===== config.mk =====
export PLATFORM = asap7
export DESIGN_NAME = alu_op_sequencer_flat
export DESIGN_NICKNAME = d
export VERILOG_FILES = /design/src/rtl/alu_pkg.sv /design/src/rtl/alu_op_sequencer_if.sv /design/src/rtl/alu_comb.sv /design/src/rtl/alu_op_sequencer.sv /design/src/flat_wrapper.sv
export SDC_FILE = /design/constraint.sdc
export NUM_CORES = 1
export LEC_CHECK = 0
export ABC_CLOCK_PERIOD_IN_PS = 505
export BUFFER_PORTS_ARGS = -buffer_cell BUFx2_ASAP7_75t_R
export CAP_MARGIN = 10
export CORE_UTILIZATION = 50
export CORNER = TC
export CTS_CLUSTER_DIAMETER = 30
export CTS_CLUSTER_SIZE = 30
export DETAILED_ROUTE_END_ITERATION = 8
export GPL_TIMING_DRIVEN = 0
export PLACE_DENSITY = 0.74
export SLEW_MARGIN = 0
export SYNTH_ARGS = -nofsm -noshare
export SYNTH_HDL_FRONTEND = slang
export SYNTH_SLANG_ARGS = --single-unit

===== constraint.sdc =====
# times in ps, capacitances in fF
create_clock -name clk -period 505 [get_ports clk]
set_clock_uncertainty 5 [all_clocks]
set_input_delay 101 -clock clk [delete_from_list [all_inputs] [get_ports clk]]
set_output_delay 101 -clock clk [all_outputs]
set_load 1 [all_outputs]

===== src/rtl/alu_pkg.sv =====
// alu_pkg: op encodings, FSM states and flag layout shared by the ALU decoder and execute stage
package alu_pkg;
  localparam int DEF_WIDTH = 16;
  localparam int DEF_SHW = 4;
  localparam logic [6:0] OP_ADD = 7'b0000001;
  localparam logic [6:0] OP_SUB = 7'b0000010;
  localparam logic [6:0] OP_AND = 7'b0000100;
  localparam logic [6:0] OP_OR  = 7'b0001000;
  localparam logic [6:0] OP_NOT = 7'b0010000;
  localparam logic [6:0] OP_SHR = 7'b0100000;
  localparam logic [6:0] OP_SHL = 7'b1000000;
  localparam int FC = 2;
  localparam int FN = 1;
  localparam int FZ = 0;
  typedef enum logic [1:0] {
    IDLE  = 2'b00,
    SHIFT = 2'b01,
    DONE  = 2'b10
  } state_t;
  function automatic logic [2:0] mk_flags(input logic c, input logic n, input logic z);
    logic [2:0] f;
    f = '0;
    f[FC] = c;
    f[FN] = n;
    f[FZ] = z;
    return f;
  endfunction
endpackage


===== src/rtl/alu_op_sequencer_if.sv =====
// alu_op_sequencer_if: request and writeback handshake bundle for the execute-stage sequencer
interface alu_op_sequencer_if #(
  parameter int WIDTH = 16,
  parameter int SHW = 4
);
  logic in_valid;
  logic in_ready;
  logic [6:0] op;
  logic [WIDTH-1:0] a;
  logic [WIDTH-1:0] b;
  logic [SHW-1:0] shamt;
  logic out_valid;
  logic out_ready;
  logic [WIDTH-1:0] result;
  logic [2:0] flags;
  logic err;
  logic busy;
  modport master (
    output in_valid, op, a, b, shamt, out_ready,
    input  in_ready, out_valid, result, flags, err, busy
  );
  modport slave (
    input  in_valid, op, a, b, shamt, out_ready,
    output in_ready, out_valid, result, flags, err, busy
  );
endinterface


===== src/rtl/alu_comb.sv =====
// alu_comb: single-cycle ADD/SUB/AND/OR/NOT with carry (ADD) or borrow (SUB) out
module alu_comb
  import alu_pkg::*;
#(
  parameter int WIDTH = DEF_WIDTH
) (
  input  logic [6:0]       op,
  input  logic [WIDTH-1:0] a,
  input  logic [WIDTH-1:0] b,
  output logic [WIDTH-1:0] y,
  output logic             c
);
  logic [WIDTH:0] sum;
  logic [WIDTH:0] dif;
  assign sum = {1'b0, a} + {1'b0, b};
  // top bit of the widened difference is the unsigned borrow
  assign dif = {1'b0, a} - {1'b0, b};
  always_comb begin
    y = op == OP_ADD ? sum[WIDTH-1:0] :
        op == OP_SUB ? dif[WIDTH-1:0] :
        op == OP_AND ? a & b :
        op == OP_OR  ? a | b :
        op == OP_NOT ? ~a : '0;
    c = op == OP_ADD ? sum[WIDTH] :
        op == OP_SUB ? dif[WIDTH] : 1'b0;
  end
endmodule


===== src/rtl/alu_op_sequencer.sv =====
// alu_op_sequencer: execute-stage controller issuing single-cycle ALU ops and bit-serial shifts
module alu_op_sequencer
  import alu_pkg::*;
#(
  parameter int WIDTH = DEF_WIDTH,
  parameter int SHW = DEF_SHW
) (
  input logic clk,
  input logic rst,
  alu_op_sequencer_if.slave bus
);
  state_t state_q, state_d;
  logic [WIDTH-1:0] acc_q, res_q, alu_y, acc_nx;
  logic [SHW-1:0] cnt_q;
  logic [2:0] flg_q;
  logic shl_q, err_q, alu_c, sh_out, accept, legal, is_shift, long_shift, last_shift, valid_st;
  assign valid_st = state_q inside {IDLE, SHIFT, DONE};
  assign accept = bus.in_valid && state_q == IDLE;
  assign legal = $onehot(bus.op);
  assign is_shift = bus.op == OP_SHL || bus.op == OP_SHR;
  assign long_shift = is_shift && bus.shamt != '0;
  assign last_shift = cnt_q == SHW'(1);
  assign acc_nx = shl_q ? {acc_q[WIDTH-2:0], 1'b0} : {1'b0, acc_q[WIDTH-1:1]};
  assign sh_out = shl_q ? acc_q[WIDTH-1] : acc_q[0];
  alu_comb #(.WIDTH(WIDTH)) u_alu (
    .op(bus.op),
    .a (bus.a),
    .b (bus.b),
    .y (alu_y),
    .c (alu_c)
  );
  always_comb begin
    state_d = IDLE;
    case (state_q)
      IDLE:    state_d = !accept ? IDLE : (legal && long_shift) ? SHIFT : DONE;
      SHIFT:   state_d = last_shift ? DONE : SHIFT;
      DONE:    state_d = bus.out_ready ? IDLE : DONE;
      default: state_d = IDLE;
    endcase
  end
  always_ff @(posedge clk or negedge rst) begin
    if (!rst) state_q <= IDLE;
    else state_q <= state_d;
  end
  always_ff @(posedge clk or negedge rst) begin
    if (!rst) begin
      acc_q <= '0;
      cnt_q <= '0;
      shl_q <= 1'b0;
      res_q <= '0;
      flg_q <= '0;
      err_q <= 1'b0;
    end else if (!valid_st) begin
      acc_q <= '0;
      cnt_q <= '0;
      shl_q <= 1'b0;
      res_q <= '0;
      flg_q <= '0;
      err_q <= 1'b0;
    end else if (accept) begin
      err_q <= !legal;
      if (!legal) begin
        res_q <= '0;
        flg_q <= '0;
      end else if (long_shift) begin
        acc_q <= bus.a;
        cnt_q <= bus.shamt;
        shl_q <= bus.op == OP_SHL;
      end else if (is_shift) begin
        res_q <= bus.a;
        flg_q <= mk_flags(1'b0, bus.a[WIDTH-1], bus.a == '0);
      end else begin
        res_q <= alu_y;
        flg_q <= mk_flags(alu_c, alu_y[WIDTH-1], alu_y == '0);
      end
    end else if (state_q == SHIFT) begin
      acc_q <= acc_nx;
      cnt_q <= cnt_q - SHW'(1);
      // final shift edge writes the result directly so DONE follows with no extra cycle
      if (last_shift) begin
        res_q <= acc_nx;
        flg_q <= mk_flags(sh_out, acc_nx[WIDTH-1], acc_nx == '0);
      end
    end
  end
  assign bus.in_ready = state_q == IDLE;
  assign bus.out_valid = state_q == DONE;
  assign bus.busy = state_q == SHIFT || state_q == DONE;
  assign bus.result = valid_st ? res_q : '0;
  assign bus.flags = valid_st ? flg_q : '0;
  assign bus.err = valid_st && err_q;
endmodule


===== src/flat_wrapper.sv =====
// flat-port wrapper written by rule: the top's interface ports become plain ports
module alu_op_sequencer_flat import alu_pkg::*;
#(
  parameter int WIDTH = DEF_WIDTH,
  parameter int SHW = DEF_SHW
)
  (clk, rst, bus_in_valid, bus_op, bus_a, bus_b, bus_shamt, bus_out_ready, bus_in_ready, bus_out_valid, bus_result, bus_flags, bus_err, bus_busy);
  alu_op_sequencer_if #(.WIDTH(WIDTH), .SHW(SHW)) bus_i ();
  input logic clk;
  input logic rst;
  input wire logic [$bits(bus_i.in_valid)-1:0] bus_in_valid;
  input wire logic [$bits(bus_i.op)-1:0] bus_op;
  input wire logic [$bits(bus_i.a)-1:0] bus_a;
  input wire logic [$bits(bus_i.b)-1:0] bus_b;
  input wire logic [$bits(bus_i.shamt)-1:0] bus_shamt;
  input wire logic [$bits(bus_i.out_ready)-1:0] bus_out_ready;
  output wire logic [$bits(bus_i.in_ready)-1:0] bus_in_ready;
  output wire logic [$bits(bus_i.out_valid)-1:0] bus_out_valid;
  output wire logic [$bits(bus_i.result)-1:0] bus_result;
  output wire logic [$bits(bus_i.flags)-1:0] bus_flags;
  output wire logic [$bits(bus_i.err)-1:0] bus_err;
  output wire logic [$bits(bus_i.busy)-1:0] bus_busy;
  assign bus_i.in_valid = bus_in_valid;
  assign bus_i.op = bus_op;
  assign bus_i.a = bus_a;
  assign bus_i.b = bus_b;
  assign bus_i.shamt = bus_shamt;
  assign bus_i.out_ready = bus_out_ready;
  assign bus_in_ready = bus_i.in_ready;
  assign bus_out_valid = bus_i.out_valid;
  assign bus_result = bus_i.result;
  assign bus_flags = bus_i.flags;
  assign bus_err = bus_i.err;
  assign bus_busy = bus_i.busy;
  alu_op_sequencer #(.WIDTH(WIDTH), .SHW(SHW)) u_core (.clk(clk), .rst(rst), .bus(bus_i));
endmodule

; Yosys cells after proc, flatten, opt, wreduce, memory -nomap -nowiden
; Index checks and enable logic that the tools add are counted.
[totals]
register_bits = 43
latchBits = 0
mem_bits_rw = 0
romBits = 0
out_inout_bits = 23
n_memories = 0
[op_classes]
add_sub_neg = 9
mul = 0
n_div = 0
order_cmp = 0
n_eq_ne = 19
n_shift = 0
n_mux = 46
bitwise_logic = 3
n_reduce_logical = 16
[op_table]
columns = op, count
row1 = two-way mux 16 bit, 19
row2 = zero test 16 bit, 3
row3 = two-way mux 3 bit, 8
row4 = two-way mux 4 bit, 5
row5 = adder 16 x 16 -> 17 bit, 1
row6 = subtractor 16 x 16 -> 17 bit, 1
row7 = bitwise AND 16 bit, 1
row8 = NOT 16 bit, 1
row9 = OR 16 bit, 1
row10 = two-way mux 1 bit, 9
row11 = AND reduction 3 bit, 3
row12 = two-way mux 2 bit, 4
row13 = "== test 7 x 1 -> 1 bit, second input constant", 1
row14 = "== test 7 x 2 -> 1 bit, second input constant", 1
row15 = "== test 7 x 3 -> 1 bit, second input constant", 1
row16 = "== test 7 x 4 -> 1 bit, second input constant", 1
row17 = "== test 7 x 5 -> 1 bit, second input constant", 1
row18 = "== test 7 x 6 -> 1 bit, second input constant", 1
row19 = "== test 7 bit, second input constant", 1
row20 = adder 1 x 1 -> 2 bit, 3
row21 = adder 3 bit, 2
row22 = "!= test 2 x 1 -> 1 bit, second input constant", 3
row23 = "!= test 3 bit, second input constant", 2
row24 = case mux 2 bit (3 select lines), 1
row25 = 15 further kinds, 19

; Longest topological paths before layout
; Gate-level depths: netlist of the first run.
[depth]
word_depth = 12
mapped_depth = 13

; Cells and area by module
; From an unflattened synthesis of the first run, not the netlist that was laid out.
[unflattened]
cells_unflattened = 661
hier_area_um2 = 77.347
[by_module_without_submodules]
columns = mod, instances, cells_per_inst, area_each_um2, seq_area_each_um2
row1 = alu_op_sequencer, 1, 352, 44.250, 15.921
row2 = alu_comb, 1, 309, 33.097, 0.000

; Least setup slack after synthesis of the first run
; Ideal clock, no wire load.
[synth_path]
path_type = input -> register
start = input bus_a[0]
end = register u_core.flg_q[0]
arrival_ps = 485.2
required_time_ps = 475.7
setup_slack_ps = -9.5
stages = 13
path_buffers = 1
cell_sequence = BUFx6f -> INVx1 -> AND2x2 -> FAx1 -> AND4x1 -> OA21x2 -> OR4x1 -> OR3x1 -> OR4x1 -> OR5x1 -> OR5x1 -> OR4x1 -> AOI21x1
[synth_via]
elab_chain_len = 12
word_cells_on_any_way = 17
classes_between = 2 x add/sub / 10 x mux / 3 x bitwise / 2 x reduce/logical
[synth_lines]
columns = element, line
row1 = from (decl), flat_wrapper.sv:13  ; input wire logic [$bits(bus_i.a)-1:0] bus_a;
row2 = "parallel branches: the longest is 7 deep, another holds subtractor 16 x 16 -> 17 bit", --
row3 = two-way mux 3 bit *, alu_op_sequencer.sv:69  ; end else if (is_shift) begin
row4 = two-way mux 3 bit *, alu_op_sequencer.sv:65  ; end else if (long_shift) begin
row5 = two-way mux 3 bit *, alu_op_sequencer.sv:62  ; if (!legal) begin
row6 = two-way mux 3 bit *, alu_op_sequencer.sv:60  ; end else if (accept) begin
row7 = two-way mux 3 bit *, alu_op_sequencer.sv:53  ; end else if (!valid_st) begin
row8 = to (signal assigned), alu_op_sequencer.sv:71  ; flg_q <= mk_flags(1'b0, bus.a[WIDTH-1], bus.a == '0);
row9 = to (signal assigned), alu_op_sequencer.sv:74  ; flg_q <= mk_flags(alu_c, alu_y[WIDTH-1], alu_y == '0);
row10 = to (signal assigned), alu_op_sequencer.sv:82  ; flg_q <= mk_flags(sh_out, acc_nx[WIDTH-1], acc_nx == '0);
row11 = to (decl), alu_op_sequencer.sv:15  ; logic [2:0] flg_q;
; Every way passes the cells marked *. The select of a mux whose other input is x is not followed.
; A chain may end at the register's enable or synchronous reset.

; Final worst setup path of the first run
[layout_path]
start = input bus_a[1]
end = register u_core.flg_q[0]
; Same word-level chain as after synthesis.

==> impl_metrics.py, run 1 <==
metrics = {
    "status": {
        "status": "finished, final reports clean",
    },
    "setup_path": {
        "crit_path_start_kind": "input port",
        "crit_required_ps": 540,
        "path_cells": "BUFx2 > INVx1 > FAx1 > AND4x1 > OA21x2 > OR4x1 > OR3x1 > OR4x1 > OR5x1 > OR5x1 > OR4x1 > AOI21x1",
        "rr_worst_depth": 10,
        "r2r_start": "u_core.state_q[1]$_DFF_PN0_",
        "endpoint_kind": "flop",
        "path_class": "input port to flop",
        "reg2reg_setup_slack_ps": 125,
        "critPathMaxFanout": 8,
        "rr_endpoint": "u_core.flg_q[0]$_DFFE_PN0P_",
        "cp_slowest_cell": "FAx1",
        "slowest_delay_ps": 58,
        "cpMostUsedCell": "OR4x1",
        "crit_arrival_ps": 522,
    },
    "timing": {
        "drv_slew": 0,
        "period_share_pct": 96.4,
        "relSlewSlack_pct": 37.9,
        "fmax_mhz": 2050,
        "tightest_slew_ps": 199,
        "hold_violations": 0,
        "holdWs_ps": 60.3,
        "grt_setup_unrepaired": "false",
        "finalSetupViolations": 0,
        "fin_crit_ps": 487,
    },
    "routing": {
        "avgViaCountPerCell": 7.81,
        "post-route-drc-count": 0,
        "dr.pass1.iters": 4,
        "wl_um": 2190,
        "num_vias": 7588,
        "ant_nets": 0,
        "wire_per_inst_um": 2.25,
        "drt-initial-drc-count": 230,
    },
    "logic_synthesis": {
        "synth-seq-cells": 42,
        "synthXorXnorAreaFrac_pct": 6.71,
        "synth_adder_area_share_pct": 3.54,
        "synth_area_per_cell_um2": 0.112,
        "yosys-top-cells-count": "89 x AO21x1, 84 x INVx1, 83 x AND2x2",
        "yosysSeqAreaShare_pct": 18.4,
        "synth_area_leaders": "DFFASRHQNx1 18%, AO21x1 9.0%, AND2x2 8.4%",
        "synth-simple-area-share_pct": 31.4,
        "synthFlopType": "DFFASRHQNx1",
        "synth_comb_area_leader": "simple AND/OR/NAND/NOR gates",
        "syn_inst": 775,
        "synth_top_area_share_pct": 18.4,
        "ys_types": 39,
        "synthArstFlopShare_pct": 100,
        "synth_area_um2": 86.5,
        "ys_warn_count": 1,
        "synth_compound_area_share_pct": 30.1,
        "synth_largest_area_cell": "DFFASRHQNx1",
        "yosys.cell_count.top_type": "AO21x1",
    },
    "pwr": {
        "power_density_nw_per_um2": 5000,
        "p_leak_nw": 75.9,
        "vdd_drop_max_uv": 1440,
    },
    "hold_path": {
        "holdCritStartpoint": "bus_out_ready",
        "holdPathStages": 3,
        "hold_end": "u_core.state_q[1]$_DFF_PN0_",
        "min_path_type": "input port to flop",
    },
    "die": {
        "start_util_pct": 50.8,
        "core-area_um2": 170,
        "die_h_um": 15.2,
        "dieArea_um2": 230,
        "die_w_um": 15.2,
        "boundaryPins": 70,
        "num_rows": 48,
    },
    "final_layout": {
        "diodes": 0,
        "nets": 927,
        "area.growth.synth_to_final_pct": 10.7,
        "drive_gt1_share_pct": 38.1,
        "post-route-util_pct": 56.3,
        "fin_area_um2": 95.8,
    },
    "global_route": {
        "grt_usage_pct": 11.4,
        "grt_first_pass_wirelength_um": 3380,
        "grt_pass1_vias": 6724,
        "grt_max_degree": 43,
        "overflow": 0,
    },
    "clock_tree": {
        "clk_pin_slew_ps": 26,
        "post_cts.repair.setup_buffers": 0,
        "clkLatencyLatePin_ps": 57,
        "htreeDepth": 2,
        "clock_path_buffers": 2,
        "cts_tree": "built",
        "post_cts_resized": 0,
        "clock_sinks": 42,
        "cts_made_buffers": 5,
        "cts-root-buf": "BUFx4",
        "hold_buffers": 0,
    },
    "placement": {
        "gp_congestion": 0.586,
        "dp_hpwl_um": 1730,
        "placed_cell_area_um2": 95.0,
        "portBuffers": 53,
    },
    "flow_run": {
        "maxCapViolCount": 0,
    },
}
-- critical path: cells and delay by family --
kind / cells / cell delay [ps]
and+or+nand+nor: 7 / 268
adders and majority gates: 1 / 58
buffers and inverters: 2 / 55
AOI/OAI and AO/OA: 2 / 36
-- per-stage QoR --
step	std cells	TNS, ps	power [mW]	setup WS (ps)
floorplan	816	0	0.366	1.37
global placement	965	-44.8	0.420	-44.8
detailed placement	965	-47.8	0.422	-44.3
CTS	972	0	0.478	21.2
global route	972	0	0.497	12.0
finish	972	0	0.479	18.2
-- cells by family after synthesis --
kind of cell | Yosys count
adder cells (fa/ha/maj) | 21
AO/OA/AOI/OAI | 231
flip-flops | 42
other | 1
AND/OR/NAND/NOR | 297
buffers and inverters | 147
XOR/XNOR | 36
-- cell type report --
cell class	count	area (µm²)
Tie cell	42	1.84
Fill cell	1048	74.3
Tap cell	96	2.80
Inverter	84	3.69
Clock inverter	1	0.0729
Multi-Input combinational cell	585	62.1
Sequential cell	42	15.9
Timing Repair Buffer	53	3.86
Clock buffer	6	0.685
Buffer	63	4.83
-- sequential cells by signal, indices dropped and copies added (netlist names) --
signal          flops
u_core.flg_q        3
u_core.acc_q       16
u_core.state_q      2
u_core.shl_q        1
u_core.cnt_q        4
u_core.res_q       15
u_core.err_q        1
-- per-layer routing --
layer	wire, µm	global-route usage, %	up-vias
M7	0	0	-
M3	1080	23.7	551
M5	66	2.41	0
M4	249	1.97	67
M2	793	27.0	4067
M1	-	-	2903
M6	0	0	0
-- where the power goes --
part | switching (mW) | leakage, nW | total, mW | internal, mW
sequential | 0.0142 | 6.46 | 0.123 | 0.108
clock | 0.0326 | 0.912 | 0.0580 | 0.0254
combinational | 0.147 | 68.5 | 0.299 | 0.151
-- worst max path at each step --
stage               startpoint  slack [ps]  cells past startpoint                           to
detailed placement    bus_a[1]         -44                     12  u_core.flg_q[0]$_DFFE_PN0P_
global route          bus_a[1]          12                     12  u_core.flg_q[0]$_DFFE_PN0P_
CTS                   bus_a[1]          21                     12  u_core.flg_q[0]$_DFFE_PN0P_
global placement      bus_a[1]         -45                     12  u_core.flg_q[0]$_DFFE_PN0P_
finish                bus_a[1]          18                     12  u_core.flg_q[0]$_DFFE_PN0P_
floorplan             bus_a[0]           1                     13  u_core.flg_q[0]$_DFFE_PN0P_
-- cell usage in the layout (no fill, tap or decap), types with 2 or more instances in the layout --
cell type    instances
AND2x2              82
AND5x1               3
TIEHIx1             42
OA21x2              30
OA31x2               2
XNOR2x2             17
OR4x1               20
OR3x1               22
NAND2x1             40
AOI211x1             6
XOR2x1               2
NOR2x1              35
AOI221x1             4
AND4x1              20
BUFx2              110
AO32x1              22
OR2x2               26
BUFx3                2
AOI22x1              3
NOR3x1               2
OA22x2               2
AO221x1             28
OAI22x1              2
INVx1               83
AO22x1               9
XOR2x2              17
FAx1                 4
AOI21x1             10
AO21x1              89
BUFx4                5
MAJx2               16
OAI21x1              8
OA211x2             15
AND3x1              35
DFFASRHQNx1         42
OR5x1               11
BUFx4f               3
Note: power is estimated with default switching activity, not from simulation.
==> run 2: changes to the inputs <==
ABC_CLOCK_PERIOD_IN_PS = 551   (was 505)
GPL_TIMING_DRIVEN = default   (was 0)
PLACE_DENSITY = 0.71   (was 0.74)
clock period = 551 ps   (was 505 ps; I/O delays follow)
==> run 2 against run 1 <==
- core utilization is 0.13 points lower
- highest routed layer unchanged
- cell count fell by 0.93%
- flip-flop and latch count is the same
==> impl_metrics.py, run 2 (synthesis gave the netlist of run 1 again) <==
metrics = {
    "die": {
        "core-area_um2": 170,
        "num_rows": 48,
        "start_util_pct": 50.8,
        "die_h_um": 15.2,
        "die_w_um": 15.2,
        "boundaryPins": 70,
        "dieArea_um2": 230,
    },
    "setup_path": {
        "cp_slowest_cell": "FAx1",
        "reg2reg_setup_slack_ps": 186,
        "r2r_start": "u_core.state_q[0]$_DFF_PN0_",
        "crit_path_start_kind": "input port",
        "path_class": "input port to flop",
        "slowest_delay_ps": 50,
        "cpMostUsedCell": "OR4x1",
        "crit_required_ps": 586,
        "rr_worst_depth": 7,
        "critPathMaxFanout": 4,
        "endpoint_kind": "flop",
        "rr_endpoint": "u_core.res_q[6]$_DFFE_PN0P_",
        "path_cells": "BUFx2 > INVx1 > AND2x2 > FAx1 > AND4x1 > OA21x2 > OR4x1 > OR3x1 > OR4x1 > OR5x1 > OR5x1 > OR4x1 > AOI21x1",
        "crit_arrival_ps": 522,
        "cp.buffers_inverters": 2,
        "crit_family": "simple AND/OR/NAND/NOR gates",
    },
    "clock_tree": {
        "cts-root-buf": "BUFx4",
        "post_cts.repair.setup_buffers": 0,
        "post_cts_resized": 0,
        "clock_path_buffers": 2,
        "htreeDepth": 2,
        "cts_tree": "built",
        "cts_made_buffers": 5,
        "hold_buffers": 0,
        "clk_pin_slew_ps": 26,
        "clock_sinks": 42,
        "clkLatencyLatePin_ps": 58,
    },
    "timing": {
        "fin_setup_tns_ps": 0,
        "hold_violations": 0,
        "fin_crit_ps": 488,
        "fmax_mhz": 2050,
        "drv_slew": 0,
        "period_share_pct": 88.5,
        "finalSetupViolations": 0,
        "tightest_slew_ps": 189,
        "grt_setup_unrepaired": "false",
        "relSlewSlack_pct": 40.8,
        "holdWs_ps": 61.8,
    },
    "status": {
        "status": "finished, final reports clean",
    },
    "routing": {
        "drt-initial-drc-count": 322,
        "avgViaCountPerCell": 8.00,
        "wire_per_inst_um": 2.25,
        "wl_um": 2170,
        "num_vias": 7700,
        "post-route-drc-count": 0,
        "ant_nets": 0,
        "dr.pass1.iters": 4,
    },
    "final_layout": {
        "drive_gt1_share_pct": 37.4,
        "nFillCells": 943,
        "final_common_cell": "AO21x1",
        "nets": 917,
        "reg_top3": "u_core.acc_q: 16 flops, u_core.res_q: 15 flops, u_core.cnt_q: 4 flops",
        "diodes": 0,
        "largest_register": "u_core.acc_q",
        "area.growth.synth_to_final_pct": 10.5,
        "mostFrequentLayoutCells": "89 x AO21x1, 84 x INVx1, 83 x AND2x2, 69 x BUFx2",
        "largest_reg_flops": 16,
        "fin_area_um2": 95.5,
    },
    "pwr": {
        "power_density_nw_per_um2": 4660,
        "vdd_drop_max_uv": 1900,
        "p_leak_nw": 76.1,
        "fin_total_pwr_mw": 0.446,
    },
    "global_route": {
        "grt_usage_pct": 11.4,
        "grt_first_pass_wirelength_um": 3430,
        "grt_max_degree": 53,
        "overflow": 0,
        "grt_pass1_vias": 6987,
    },
    "flow_run": {
        "maxCapViolCount": 0,
    },
    "placement": {
        "placed_cell_area_um2": 94.6,
        "dp_hpwl_um": 1710,
        "gp_congestion": 0.569,
        "portBuffers": 69,
    },
    "hold_path": {
        "holdPathStages": 2,
        "holdCritStartpoint": "u_core.res_q[13]$_DFFE_PN0P_",
        "hold_end": "u_core.res_q[13]$_DFFE_PN0P_",
        "min_path_type": "flop to flop",
    },
}
==> run 2: stage by stage <==
stage / utilization [%] / setup slack, ps / instances
6_report: 56.2 / 63.3 / 963
5_1_grt: 56.2 / 51.2 / 963
4_1_cts: 56.2 / 64.7 / 963
3_5_place_dp: 55.6 / -2.69 / 955
3_3_place_gp: 55.6 / 5.69 / 955
2_1_floorplan: - / 27.3 / 816
==> run 2: how the worst max path moves through the flow <==
| stage | depth (start not counted) | startpoint | slack, ps | endpoint |
|---|---|---|---|---|
| after floorplan | 13 | bus_a[0] | 27 | u_core.flg_q[0]$_DFFE_PN0P_ |
| after global placement | 13 | bus_a[0] | 6 | u_core.flg_q[0]$_DFFE_PN0P_ |
| after detailed placement | 13 | bus_a[0] | -3 | u_core.flg_q[0]$_DFFE_PN0P_ |
| after CTS | 13 | bus_a[0] | 65 | u_core.flg_q[0]$_DFFE_PN0P_ |
| after global routing | 13 | bus_a[0] | 51 | u_core.flg_q[0]$_DFFE_PN0P_ |
| final | 13 | bus_a[0] | 63 | u_core.flg_q[0]$_DFFE_PN0P_ |
==> run 2: layout make-up <==
class	instances	area, µm²	share of cell area (%)
clock buffers	7	0.889	0.931
clock inverters	1	0.0875	0.0916
inverters	84	3.67	3.85
multi-input cells	585	62.0	64.9
flip-flops and latches	42	15.9	16.7
well taps	96	2.80	2.93
tie cells	42	1.84	1.92
repair buffers	106	8.33	8.71
==> run 2: metal layers <==
metal | vias to the layer above | global-route usage, % | wire length (µm)
M1 | 2884 | - | -
M2 | 4165 | 27.1 | 786
M3 | 600 | 23.9 | 1090
M4 | 51 | 2.31 | 254
M5 | 0 | 1.45 | 41
M6 | 0 | 0 | 0
M7 | - | 0 | 0
==> run 2: report_power, final <==
part           internal, mW  switching (mW)
Combinational         0.138           0.134
Sequential           0.0994          0.0132
Clock                0.0309          0.0305
==> run 2: worst min-delay path, delay by kind of cell (launching register included) <==
family | cells | cell delay, ps
flops | 1 | 55
compound gates | 1 | 19
buf+inv | 1 | 10
==> run 3: changes to the inputs <==
ABC_CLOCK_PERIOD_IN_PS = 470   (was 551)
clock period = 470 ps   (was 551 ps; I/O delays follow)
==> run 3 against run 2 <==
- register-to-register slack got worse by 71 ps
- largest power group unchanged
- critical endpoint unchanged
- cell count rose by 7.4%
- die area is the same
- count of clock-buffer cells in the layout is 1 higher
- sequential share of layout area down 1.1 points
- hold slack got worse by 6.7 ps
==> impl_metrics.py, run 3 (synthesis gave the netlist of run 1 again) <==
metrics = {
    "clock_tree": {
        "htreeDepth": 2,
        "cts-root-buf": "BUFx4",
        "post_cts_resized": 0,
        "clock_path_buffers": 2,
        "clkLatencyLatePin_ps": 57,
        "cts_tree": "built",
        "hold_buffers": 0,
        "clk_pin_slew_ps": 25,
        "cts_made_buffers": 5,
        "post_cts.repair.setup_buffers": 0,
        "clock_sinks": 42,
    },
    "final_layout": {
        "area.growth.synth_to_final_pct": 18.6,
        "largest_reg_flops": 16,
        "diodes": 0,
        "nFillCells": 935,
        "largest_register": "u_core.acc_q",
        "reg_top3": "u_core.acc_q: 16 flops, u_core.res_q: 15 flops, u_core.cnt_q: 4 flops",
        "drive_gt1_share_pct": 42.3,
        "mostFrequentLayoutCells": "96 x BUFx3, 89 x AO21x1, 83 x INVx1, 81 x AND2x2, 70 x BUFx2",
        "fin_area_um2": 103,
        "final_common_cell": "BUFx3",
        "nets": 988,
    },
    "setup_path": {
        "crit_path_start_kind": "input port",
        "crit_family": "simple AND/OR/NAND/NOR gates",
        "crit_arrival_ps": 478,
        "cp_slowest_cell": "AO222x2",
        "endpoint_kind": "flop",
        "path_class": "input port to flop",
        "slowest_delay_ps": 44,
        "path_cells": "BUFx2 > AO222x2 > OA211x2 > AOI221x1 > NOR3x1 > OR4x1 > OR4x1 > OR5x1 > OR5x1 > OR4x1 > AOI21x1",
        "cp.buffers_inverters": 1,
        "crit_required_ps": 505,
        "critPathMaxFanout": 5,
        "reg2reg_setup_slack_ps": 114,
        "cpMostUsedCell": "OR4x1",
    },
    "routing": {
        "num_vias": 8044,
        "wl_m4_um": 305,
        "dr.pass1.iters": 5,
        "wl_um": 2260,
        "ant_nets": 0,
        "dr_wl_m3_um": 1120,
        "wire_per_inst_um": 2.19,
        "drt-initial-drc-count": 250,
        "drt-m2-wl_um": 791,
        "post-route-drc-count": 0,
        "avgViaCountPerCell": 7.78,
    },
    "flow_run": {
        "maxCapViolCount": 0,
    },
    "pwr": {
        "p_leak_nw": 87.1,
        "switchingPower_mw": 0.212,
        "seq_power_share_pct": 24.2,
        "vdd_drop_max_uv": 1940,
        "clkPwrFrac_pct": 13.4,
        "netSwitchingFraction_pct": 39.2,
        "power_density_nw_per_um2": 5270,
        "p_int_mw": 0.329,
        "power_frac_comb_pct": 62.4,
    },
    "timing": {
        "tightest_slew_ps": 194,
        "fmax_mhz": 2260,
        "drv_slew": 0,
        "relSlewSlack_pct": 39.5,
        "grt_setup_unrepaired": "false",
        "period_share_pct": 94.2,
        "fin_crit_ps": 443,
        "finalSetupViolations": 0,
        "fin_setup_tns_ps": 0,
        "hold_violations": 0,
        "setup_slack_ps": 27.2,
    },
    "die": {
        "start_util_pct": 50.8,
        "boundaryPins": 70,
        "die_w_um": 15.2,
        "core-area_um2": 170,
        "num_rows": 48,
        "dieArea_um2": 230,
        "die_h_um": 15.2,
    },
    "global_route": {
        "grt_first_pass_wirelength_um": 3640,
        "overflow": 0,
        "grt_max_degree": 53,
        "grt_pass1_vias": 7383,
        "grt_usage_pct": 12.1,
    },
    "hold_path": {
        "min_path_type": "input port to flop",
    },
    "placement": {
        "gp_congestion": 0.606,
        "portBuffers": 69,
        "dp_hpwl_um": 1820,
        "placed_cell_area_um2": 102,
        "pre_cts_slack_ps": -36.8,
    },
    "status": {
        "status": "finished, final reports clean",
    },
}
run 3: cell count changes in the layout (fill, tap and decap cells not counted), sizes merged:
cell and delta:
BUF +72, INV -1
run 3: layer usage:
layer / global-route usage, % / vias to the layer above / part of all wire (%)
M1: - / 3026 / -
M6: 0 / 0 / 0
M7: 0 / - / 0
M4: 2.57 / 57 / 13
M5: 1.97 / 0 / 2.2
M3: 25.1 / 662 / 49
M2: 28.6 / 4299 / 35
run 3: final timing paths:
kind | start | endpoint | depth (start not counted)
max reg2reg | u_core.state_q[0]$_DFF_PN0_ | u_core.flg_q[0]$_DFFE_PN0P_ | 7
min | bus_out_ready | u_core.state_q[1]$_DFF_PN0_ | 3
min reg2reg | u_core.res_q[7]$_DFFE_PN0P_ | u_core.res_q[7]$_DFFE_PN0P_ | 2
max in group asynchronous | rst | u_core.res_q[12]$_DFFE_PN0P_ | 1
min in group asynchronous | rst | u_core.cnt_q[0]$_DFFE_PN0P_ | 1
max | bus_a[0] | u_core.flg_q[0]$_DFFE_PN0P_ | 11
run 3: worst reg2reg max path, stage delays in order, from the launching register on:
cell         delay (ps)
DFFASRHQNx1          95
AND3x1               42
BUFx3                70
AND4x1               61
NAND2x1              18
NAND2x1              19
AOI22x1              14
AOI21x1              16
run 3: cell type report:
type | instances | area, µm² | area share, %
clock buffers | 8 | 0.962 | 0.938
inverters | 84 | 3.70 | 3.61
multi-input cells | 585 | 62.2 | 60.6
flip-flops and latches | 42 | 15.9 | 15.5
well taps | 96 | 2.80 | 2.73
tie cells | 42 | 1.84 | 1.79
repair buffers | 177 | 15.2 | 14.8
run 3: power groups by stage:
stage | combinational, mW | clock [mW] | sequential, mW
2_1_floorplan | 0.262 | 0 | 0.132
3_3_place_gp | 0.330 | 0 | 0.133
3_5_place_dp | 0.335 | 0 | 0.133
4_1_cts | 0.335 | 0.0725 | 0.131
5_1_grt | 0.353 | 0.0752 | 0.133
6_report | 0.337 | 0.0726 | 0.131
run 3: metrics by stage:
stage | util (%) | std cells | total power, mW | hold WS (ps)
floorplan | - | 816 | 0.394 | 61.3
global placement | 59.8 | 1026 | 0.463 | 62.8
detailed placement | 59.8 | 1026 | 0.468 | 62.8
CTS | 60.3 | 1034 | 0.539 | 55.4
global route | 60.3 | 1034 | 0.561 | 55.4
finish | 60.3 | 1034 | 0.541 | 55.2
